--- src/rtl/logic_unit_pkg.sv ---
// Shared definitions for the byte-serial logic unit: op encodings, FSM states, default width.
package logic_unit_pkg;

   localparam int DEFAULT_WIDTH = 32;

   localparam logic [2:0] LOP_AND  = 3'b000;
   localparam logic [2:0] LOP_OR   = 3'b001;
   localparam logic [2:0] LOP_XOR  = 3'b010;
   localparam logic [2:0] LOP_NOR  = 3'b011;
   localparam logic [2:0] LOP_NOT  = 3'b100;
   localparam logic [2:0] LOP_PASS = 3'b101;

   typedef enum logic [1:0] {
      ST_IDLE = 2'd0,
      ST_RUN  = 2'd1,
      ST_DONE = 2'd2
   } state_t;

   // Byte counter width: clog2 of the slice count, but never narrower than one bit.
   function automatic int idx_width(input int nb);
      return (nb > 1) ? $clog2(nb) : 1;
   endfunction

endpackage

--- src/rtl/bit8_logic_slice.sv ---
// Combinational 8-bit logic slice shared across all bytes of an operation.
module bit8_logic_slice
   import logic_unit_pkg::*;
(
   input  logic [7:0] a,
   input  logic [7:0] b,
   input  logic [2:0] op,
   output logic [7:0] z
);

   always_comb begin
      z = 8'h00;
      case (op)
         LOP_AND:  z = a & b;
         LOP_OR:   z = a | b;
         LOP_XOR:  z = a ^ b;
         LOP_NOR:  z = ~(a | b);
         LOP_NOT:  z = ~a;
         LOP_PASS: z = a;
         default:  z = 8'h00;
      endcase
   end

endmodule

--- src/rtl/byte_serial_logic_unit.sv ---
// Byte-serial AND/OR/XOR/NOR/NOT/pass unit with valid/ready handshakes on both sides.
// Optional registered zero flag output enabled by defining BSLU_ZERO_FLAG_EN.
module byte_serial_logic_unit
   import logic_unit_pkg::*;
#(
   parameter int WIDTH = DEFAULT_WIDTH
)
(
   input  logic             clk,
   input  logic             rst,
   input  logic             in_valid,
   output logic             in_ready,
   input  logic [2:0]       op,
   input  logic [WIDTH-1:0] a,
   input  logic [WIDTH-1:0] b,
   output logic             out_valid,
   input  logic             out_ready,
   output logic [WIDTH-1:0] result
`ifdef BSLU_ZERO_FLAG_EN
   ,
   output logic             zero
`endif
);

   localparam int NB    = WIDTH / 8;
   localparam int IDX_W = idx_width(NB);
   localparam logic [IDX_W-1:0] LAST_IDX = IDX_W'(NB - 1);

   state_t           state_reg;
   logic [IDX_W-1:0] idx_reg;
   logic [WIDTH-1:0] a_reg;
   logic [WIDTH-1:0] b_reg;
   logic [2:0]       op_reg;
   logic [WIDTH-1:0] result_reg;
   logic             in_ready_reg;
   logic             out_valid_reg;

   logic [7:0] a_bytes [NB];
   logic [7:0] b_bytes [NB];
   logic [7:0] slice_a;
   logic [7:0] slice_b;
   logic [7:0] slice_z;

   genvar gi;
   generate
      for (gi = 0; gi < NB; gi++) begin : g_bytes
         assign a_bytes[gi] = a_reg[8*gi +: 8];
         assign b_bytes[gi] = b_reg[8*gi +: 8];
      end
   endgenerate

   assign slice_a = a_bytes[idx_reg];
   assign slice_b = b_bytes[idx_reg];

   bit8_logic_slice u_slice (
      .a  (slice_a),
      .b  (slice_b),
      .op (op_reg),
      .z  (slice_z)
   );

   always_ff @(posedge clk) begin
      if (rst) begin
         state_reg     <= ST_IDLE;
         idx_reg       <= '0;
         a_reg         <= '0;
         b_reg         <= '0;
         op_reg        <= LOP_AND;
         result_reg    <= '0;
         in_ready_reg  <= 1'b1;
         out_valid_reg <= 1'b0;
      end else begin
         case (state_reg)
            ST_IDLE: begin
               if (in_valid) begin
                  a_reg        <= a;
                  b_reg        <= b;
                  op_reg       <= op;
                  idx_reg      <= '0;
                  state_reg    <= ST_RUN;
                  in_ready_reg <= 1'b0;
               end
            end
            ST_RUN: begin
               for (int i = 0; i < NB; i++) begin
                  if (idx_reg == IDX_W'(i)) begin
                     result_reg[8*i +: 8] <= slice_z;
                  end
               end
               // The counter parks on the last byte instead of wrapping.
               if (idx_reg == LAST_IDX) begin
                  state_reg     <= ST_DONE;
                  out_valid_reg <= 1'b1;
               end else begin
                  idx_reg <= idx_reg + IDX_W'(1);
               end
            end
            ST_DONE: begin
               if (out_ready) begin
                  state_reg     <= ST_IDLE;
                  out_valid_reg <= 1'b0;
                  in_ready_reg  <= 1'b1;
               end
            end
            default: begin
               state_reg     <= ST_IDLE;
               out_valid_reg <= 1'b0;
               in_ready_reg  <= 1'b1;
            end
         endcase
      end
   end

`ifdef BSLU_ZERO_FLAG_EN
   logic zero_reg;

   always_ff @(posedge clk) begin
      if (rst) begin
         zero_reg <= 1'b1;
      end else if (state_reg == ST_IDLE && in_valid) begin
         zero_reg <= 1'b1;
      end else if (state_reg == ST_RUN) begin
         zero_reg <= zero_reg & (slice_z == 8'h00);
      end
   end

   assign zero = zero_reg;
`endif

   assign in_ready  = in_ready_reg;
   assign out_valid = out_valid_reg;
   assign result    = result_reg;

endmodule

--- config.mk ---
export PLATFORM = asap7
export DESIGN_NAME = byte_serial_logic_unit
export DESIGN_NICKNAME = d
export VERILOG_FILES = /design/src/rtl/logic_unit_pkg.sv /design/src/rtl/bit8_logic_slice.sv /design/src/rtl/byte_serial_logic_unit.sv
export SDC_FILE = /design/constraint.sdc
export NUM_CORES = 1
export LEC_CHECK = 0
export BUFFER_PORTS_ARGS = -buffer_cell BUFx2_ASAP7_75t_R
export CORE_UTILIZATION = 63
export CORNER = WC
export DETAILED_ROUTE_END_ITERATION = 8
export PLACE_DENSITY = 0.88
export SLEW_MARGIN = 20
export SYNTH_ARGS = -nofsm -noshare
export SYNTH_HDL_FRONTEND = slang
export SYNTH_SLANG_ARGS = --single-unit
export TNS_END_PERCENT = 30
--- constraint.sdc ---
# times in ps, capacitances in fF
create_clock -name clk -period 780 [get_ports clk]
set_clock_uncertainty 15 [all_clocks]
set_input_delay 117 -clock clk [delete_from_list [all_inputs] [get_ports clk]]
set_output_delay 117 -clock clk [all_outputs]
set_load 1 [all_outputs]
==> results.cfg, run 1 <==
[worst_setup_path]
required_ps = 859
slowest_stage = DFFHQNx2
cp_cell_sequence = BUFx2 -> AND2x2 -> AOI211x1 -> OA211x2 -> AO22x1 -> OR3x1 -> OA211x2
crit_fanout = 36
critPathArrivalTime_ps = 643
crit_top_cell = OA211x2
endpoint_kind = register
cp-start-kind = register
max_stage_delay_ps = 103
critPathKind = register to register

[sta]
max-slew-margin-rel_pct = 33.1
setup-violations-final = 0
min_period_ps = 563
tns_ps = 0
hold_viol = 0
tightest_slew_ps = 214
rsz0062_at_grt = false
max_freq_ghz = 1.77
maxSlewViolCount = 0
post-route-period-util_pct = 72.2

[route]
firstDrtPassIters = 4
ant_nets = 0
viasPerCell = 7.74
finalWirelength_um = 1680
drt-initial-drc-count = 110
via_count = 5840
routedWlPerCell_um = 2.22
route.detailed.drc = 0

[power_and_ir_drop]
p_seq_share_pct = 49.6
power.density_nw_per_um2 = 3200
internal_power_uw = 207
peakVddDrop_v = 0.00106
switchingPower_uw = 82.3
power.share.clock_pct = 23.8
pwr-share-comb_pct = 26.6
p_leak_uw = 1.04
swShare_pct = 28.3

[grt]
grt_pass1_vias = 5467
grt_overflow = 0
grt_pass1_wl_um = 2600
busiest_layer = M3
globalRoutem4Util_pct = 2.85
grt_use_m2_pct = 21.3
grt_max_degree = 75
grt_usage_pct = 10.3
grt.m3_usage_pct = 21.9

[floorplanning]
num_rows = 44
core_um2 = 143
start_util_pct = 64.2
chipHeight_um = 14.1
die_w_um = 14.1
die_area_um2 = 198
ios = 105

[yosys]
syn-instance-count = 689
netlist.area_leader.share_pct = 33.4
synth-compound-area-share_pct = 31.9
syn_area_um2 = 91.8
synthFlopType = DFFHQNx1
syn_area_per_cell_um2 = 0.133
yosysMostFrequentCell = OA211x2
synth-seq-cells = 105
async_flop_share_pct = 0
synth_xor_area_share_pct = 0
synth-simple-area-share_pct = 17.4
synth_fa_ha_area_share_pct = 0
synth_comb_area_leader = compound AO/OA/AOI/OAI gates
synth_area_leaders = DFFHQNx1 (33%), OA211x2 (14%), NAND2x1 (9.2%), BUFx2 (8.5%), AO211x2 (8.1%)
yosys-top-cells-count = OA211x2 (108), BUFx2 (107), DFFHQNx1 (105)
synth_nets = 760
synth_warnings = 1
ys_types = 24
yosys.area.top_type = DFFHQNx1
yosysSeqAreaShare_pct = 33.4

[clock_tree]
clk_pin_slew_ps = 44
cts_resized = 0
clock_latency_ps = 98
cts_root_buf = BUFx4
cts_buffer_depth = 2
ctsHtreeMaxLevel = 3
cts-buffers-inserted = 9
cts_tree = done
post-cts-setup-buffers = 0
ctsHoldBuffers = 0
clock_sinks = 105

[placement]
portBuffers = 104
dpl_cell_area_um2 = 88.4
dpl.hpwl_um = 1240
place_inst = 735
gp_congestion = 0.578

[worst_hold_path]
hp-class = input port to register

[run]
maxCapViolCount = 0

[final_layout]
drive_above_1_share_pct = 46.6
syn_to_final_growth_pct = -1.08
nNetsFinal = 733
diodes = 0
post-route-cell-area_um2 = 90.8
final_cells = 755

[outcome]
status = completed
==> cells by family (layout without fill, tap and decap cells) <==
family	count (synthesis)	in the layout
flip-flops	105	105
buffers and inverters	192	170
AO/OA/AOI/OAI	212	212
AND/OR/NAND/NOR	180	180
==> placed cells by master (no fill, tap or decap), types with 12 or more instances in the layout <==
cell type / count
AND2x2: 33
AND3x1: 12
AO211x2: 32
AO21x1: 25
AOI211x1: 25
BUFx2: 109
DFFHQNx1: 103
INVx1: 38
NAND2x1: 96
OA211x2: 108
OR3x1: 27
==> critical path, delay by kind of cell (launching register included) <==
family	cells	cell delay [ps]
flops	1	103
buf+inv	1	100
compound gates	4	201
simple gates	2	129
==> metrics by stage <==
step           utilization (%)  total power (uW)  hold WS [ps]  setup slack, ps
2_1_floorplan                -               224          88.7              303
3_3_place_gp              61.8               224          86.1              230
3_5_place_dp              61.8               225          86.8              227
4_1_cts                   63.0               290          26.0              219
5_1_grt                   63.5               298          22.9              201
6_report                  63.5               291          29.2              217
==> path summary, 6_finish.rpt <==
kind,startpoint,endpoint,slack [ps],cells after the start
setup / recovery,idx_reg[0],result[1],217,7
hold / removal,rst,state_reg[0],29,2
setup reg to reg,idx_reg[0],result[1],217,7
hold reg to reg,out_valid,out_valid,88,3
==> routing by layer <==
metal	share of wire [%]	vias up	wire [um]
M2	35	3095	582
M7	0	-	0
M4	9.7	77	162
M6	0	0	0
M5	3.7	2	62
M3	52	383	868
M1	-	2283	-
==> power groups by stage <==
stage / Clock, uW / Combinational [uW] / Sequential (uW)
5_1_grt: 73.0 / 80.5 / 145
2_1_floorplan: 0 / 76.8 / 147
3_5_place_dp: 0 / 75.9 / 149
6_report: 69.1 / 77.2 / 144
3_3_place_gp: 0 / 74.3 / 149
4_1_cts: 69.5 / 76.2 / 144
==> area by class of cell <==
| cell class | instances | area [um2] |
|---|---|---|
| Clock inverter | 1 | 0.0729 |
| Sequential cell | 105 | 30.6 |
| Fill cell | 681 | 52.3 |
| Clock buffer | 15 | 1.71 |
| Timing Repair Buffer | 113 | 8.65 |
| Tap cell | 88 | 2.57 |
| Inverter | 41 | 1.94 |
| Multi-Input combinational cell | 392 | 45.2 |
Note: power is estimated with default switching activity, not from simulation.
==> inputs of run 2 (changes only) <==
--- a/config.mk
+++ b/config.mk
@@ -6,10 +6,10 @@
 export NUM_CORES = 1
 export LEC_CHECK = 0
 export BUFFER_PORTS_ARGS = -buffer_cell BUFx2_ASAP7_75t_R
-export CORE_UTILIZATION = 63
+export CORE_UTILIZATION = 58
 export CORNER = WC
 export DETAILED_ROUTE_END_ITERATION = 8
-export PLACE_DENSITY = 0.88
+export PLACE_DENSITY = 0.82
 export SLEW_MARGIN = 20
 export SYNTH_ARGS = -nofsm -noshare
 export SYNTH_HDL_FRONTEND = slang
==> constraint.sdc (replaced) <==
# times in ps, capacitances in fF
create_clock -name clk -period 540 [get_ports clk]
set_clock_uncertainty 15 [all_clocks]
set_input_delay 81 -clock clk [delete_from_list [all_inputs] [get_ports clk]]
set_output_delay 81 -clock clk [all_outputs]
set_load 1 [all_outputs]
==> run 2 against run 1 <==
Combinational power up 46%. Wire length up 2.7%. Final cell count up 1.9%. Non-clock buffer count up 10. Register-to-register slack worse by 210 ps. Clock power up 84%.
==> results.cfg, run 2 (synthesized netlist as in run 1, its figures left out) <==
[clock_tree]
clk_pin_slew_ps = 50
clock_latency_ps = 100
cts_buffer_depth = 2
clock_sinks = 105
cts_root_buf = BUFx4
cts_resized = 0
ctsHtreeMaxLevel = 3
cts_tree = done
cts-buffers-inserted = 9

[placement]
dpl_cell_area_um2 = 89.9
portBuffers = 104
dpl.hpwl_um = 1300
gp_congestion = 0.561

[route]
via_count = 5926
drt-initial-drc-count = 99
finalWirelength_um = 1720
ant_nets = 0
routedWlPerCell_um = 2.24
firstDrtPassIters = 4
viasPerCell = 7.71
route.detailed.drc = 0

[worst_setup_path]
path_delay_family = compound AO/OA/AOI/OAI gates
critPathBufInv = 2
required_ps = 623
endpoint_kind = register
max_stage_delay_ps = 115
crit_fanout = 38
cp-start-kind = register
critPathKind = register to register
slowest_stage = DFFHQNx2
cp_cell_sequence = INVx5 -> BUFx6f -> AO211x2 -> AOI211x1 -> AO32x1 -> OR3x1 -> OA211x2
critPathArrivalTime_ps = 615

[final_layout]
drive_above_1_share_pct = 47.4
final_common_cell = BUFx2
diodes = 0
post-route-cell-area_um2 = 92.8
nNetsFinal = 743
syn_to_final_growth_pct = 1.11
mostFrequentLayoutCells = BUFx2 (114), OA211x2 (108), DFFHQNx1 (103), NAND2x1 (96), INVx1 (38)

[power_and_ir_drop]
power.density_nw_per_um2 = 4830
internal_power_uw = 319
power.share.clock_pct = 28.3
swShare_pct = 28.6
pwr-share-comb_pct = 25.3
peakVddDrop_v = 0.00197
switchingPower_uw = 128
p_leak_uw = 1.08
p_seq_share_pct = 46.4

[worst_hold_path]
hp-class = input port to register

[sta]
maxSlewViolCount = 0
rsz0062_at_grt = false
hold_viol = 0
max-slew-margin-rel_pct = 32.2
tightest_slew_ps = 217
post-route-period-util_pct = 98.5
setup-violations-final = 0
tns_ps = 0
max_freq_ghz = 1.88
min_period_ps = 532

[grt]
grt_max_degree = 44
grt_usage_pct = 9.83
grt_pass1_wl_um = 2690
grt_overflow = 0
grt_pass1_vias = 5672

[outcome]
status = completed

[floorplanning]
die_w_um = 14.6
chipHeight_um = 14.6
num_rows = 46
core_um2 = 156
ios = 105
start_util_pct = 59.0
die_area_um2 = 213

[run]
maxCapViolCount = 0
## run 2: timing repair
action                                  in CTS  in global routing
endpoints found under the hold margin        4                  2
hold buffers                                 1                  2
endpoints found under the setup margin       0                  0
setup buffers                                0                  0
## run 2: stage by stage
stage	instances	utilization (%)	worst slack [ps]	total power, uW	hold WS, ps
floorplan	689	-	63.1	323	83.7
global placement	748	57.5	23.0	325	86.2
detailed placement	750	57.8	21.7	328	87.2
CTS	767	59.5	14.9	448	0.679
global route	769	59.6	4.74	459	0.126
finish	769	59.6	8.11	448	7.70
## run 2: worst paths after layout
path              depth (start not counted)         to  slack [ps]        from
setup reg to reg                          7  result[0]           8  idx_reg[0]
hold / removal                            2  b_reg[11]           8       b[11]
setup / recovery                          7  result[0]           8  idx_reg[0]
hold reg to reg                           3  out_valid          88   out_valid
## run 2: cell type report
| class | instances | area, um2 |
|---|---|---|
| clock buffers | 12 | 2.00 |
| clock inverters | 4 | 0.642 |
| fillers | 772 | 62.8 |
| inverters | 41 | 1.94 |
| multi-input cells | 392 | 45.2 |
| flip-flops and latches | 105 | 30.6 |
| well taps | 92 | 2.68 |
| repair buffers | 123 | 9.68 |
## run 2: power groups by stage
stage	registers, uW	clock network, uW	logic (uW)
floorplan	213	0	111
global placement	215	0	109
detailed placement	215	0	112
CTS	208	127	113
global route	209	132	119
finish	208	127	113
## run 2: per-layer routing
| metal | track usage [%] | wire (um) |
|---|---|---|
| M2 | 20.2 | 604 |
| M5 | 4.01 | 84 |
| M7 | 0 | 0 |
| M4 | 2.94 | 153 |
| M6 | 0 | 0 |
| M3 | 20.7 | 880 |
## run 2: worst reg2reg max path, stage by stage (launching register included)
cell and delay (ps):
DFFHQNx2 115, INVx5 60, BUFx6f 75, AO211x2 57
AOI211x1 32, AO32x1 51, OR3x1 65, OA211x2 60
==> inputs of run 3 (changes only) <==
--- a/config.mk
+++ b/config.mk
@@ -9,7 +9,7 @@
 export CORE_UTILIZATION = 58
 export CORNER = WC
 export DETAILED_ROUTE_END_ITERATION = 8
-export PLACE_DENSITY = 0.82
+export PLACE_DENSITY = 0.89
 export SLEW_MARGIN = 20
 export SYNTH_ARGS = -nofsm -noshare
 export SYNTH_HDL_FRONTEND = slang
==> run 3 against run 2 <==
Clock power shrank 6%. Setup slack improved by 11 ps. Combinational power about the same. Global-route usage barely moved. First-iteration DRC count increased by 82%. Wire length increased by 0.93%. Sequential cell count is the same. Clock-buffer cell count increased by 3. Non-clock buffer count down 4. Fmax is 2.1% higher. Die area stayed put. Critical path type unchanged. Critical endpoint is now result[6]. Largest cell class unchanged. Highest routed layer unchanged.
==> results.cfg, run 3 (synthesized netlist as in run 1, its figures left out) <==
[outcome]
status = completed

[clock_tree]
cts_tree = done
clock_sinks = 105
cts_buffer_depth = 2
ctsHtreeMaxLevel = 3
post-cts-setup-buffers = 0
cts_root_buf = BUFx4
clk_pin_slew_ps = 45
clock_latency_ps = 100
cts-buffers-inserted = 9

[run]
maxCapViolCount = 0

[final_layout]
post-route-cell-area_um2 = 91.8
final_common_cell = BUFx2
nNetsFinal = 739
mostFrequentLayoutCells = BUFx2 (113), OA211x2 (108), DFFHQNx1 (103), NAND2x1 (96), INVx1 (38)
diodes = 0
syn_to_final_growth_pct = 0.0160
fillCellCount = 745
drive_above_1_share_pct = 47.1

[placement]
portBuffers = 104
dpl.hpwl_um = 1290
gp_congestion = 0.572
dpl_cell_area_um2 = 89.4

[grt]
grt_pass1_vias = 5552
grt_usage_pct = 9.87
grt_max_degree = 56
grt_overflow = 0
grt_pass1_wl_um = 2700

[route]
routedWlPerCell_um = 2.27
ant_nets = 0
viasPerCell = 7.75
firstDrtPassIters = 4
route.detailed.drc = 0
drt-initial-drc-count = 180
finalWirelength_um = 1740
via_count = 5931

[sta]
min_period_ps = 521
hold_viol = 0
tns_ps = 0
max_freq_ghz = 1.92
setup-violations-final = 0
rsz0062_at_grt = false
maxSlewViolCount = 0
max-slew-margin-rel_pct = 22.1
tightest_slew_ps = 249
post-route-period-util_pct = 96.4

[floorplanning]
num_rows = 46
start_util_pct = 59.0
chipHeight_um = 14.6
ios = 105
die_area_um2 = 213
die_w_um = 14.6
core_um2 = 156

[worst_setup_path]
endpoint_kind = register
required_ps = 622
critPathKind = register to register
cp-start-kind = register
critPathArrivalTime_ps = 603
crit_fanout = 42

[worst_hold_path]
hp-class = input port to register

[power_and_ir_drop]
power.density_nw_per_um2 = 4790
p_leak_uw = 1.06
peakVddDrop_v = 0.00161
[run 3: cell type report]
| type | instances | area, um2 | share of cell area, % |
|---|---|---|---|
| multi-input combinational | 392 | 45.2 | 49.3 |
| timing repair buffer | 119 | 9.04 | 9.85 |
| sequential | 105 | 30.6 | 33.4 |
| clock buffer | 15 | 2.16 | 2.35 |
| tap | 92 | 2.68 | 2.92 |
| clock inverter | 1 | 0.102 | 0.111 |
| inverter | 41 | 1.95 | 2.13 |
[run 3: per-stage QoR]
| stage | total power (uW) | setup slack [ps] | cells | hold slack [ps] | utilization (%) |
|---|---|---|---|---|---|
| finish | 440 | 19.3 | 765 | 8.94 | 59.0 |
| global route | 451 | 4.42 | 765 | 0.219 | 59.0 |
| CTS | 439 | 13.0 | 764 | 0.0895 | 58.9 |
| detailed placement | 326 | 19.0 | 747 | 87.8 | 57.4 |
| global placement | 324 | 25.6 | 747 | 86.4 | 57.4 |
| floorplan | 323 | 63.1 | 689 | 83.7 | - |
[run 3: worst paths after layout]
path                                  from         to  slack, ps  cells after the start
worst max register to register  idx_reg[0]  result[6]         19                      6
worst min-delay path                 b[12]  b_reg[12]          9                      2
worst max-delay path            idx_reg[0]  result[6]         19                      6
worst min register to register   out_valid  out_valid         88                      3
[run 3: repair_timing]
action                                 CTS  global route
endpoints found under the hold margin    4             1
setup endpoints to repair                0            15
hold buffers                             1             1
resized for setup                        0             2
[run 3: power by group]
part / leakage [uW] / internal (uW) / switching (uW)
sequential: 0.289 / 197 / 10.9
clock: 0.0421 / 61.2 / 58.1
combinational: 0.729 / 58.6 / 53.4
[run 3: critical path: stages (launching register included)]
cell,delay [ps]
DFFHQNx2,119
INVx6,64
AOI211x1,77
OA211x2,68
AO22x1,41
OR3x1,64
OA211x2,57
[run 3: metal layers]
layer,up-vias,routed length (um),global-route usage (%)
M1,2295,-,-
M2,3169,610,20.8
M3,388,891,20.8
M4,79,164,3.03
M5,0,71,3.33
M6,0,0,0
M7,-,0,0
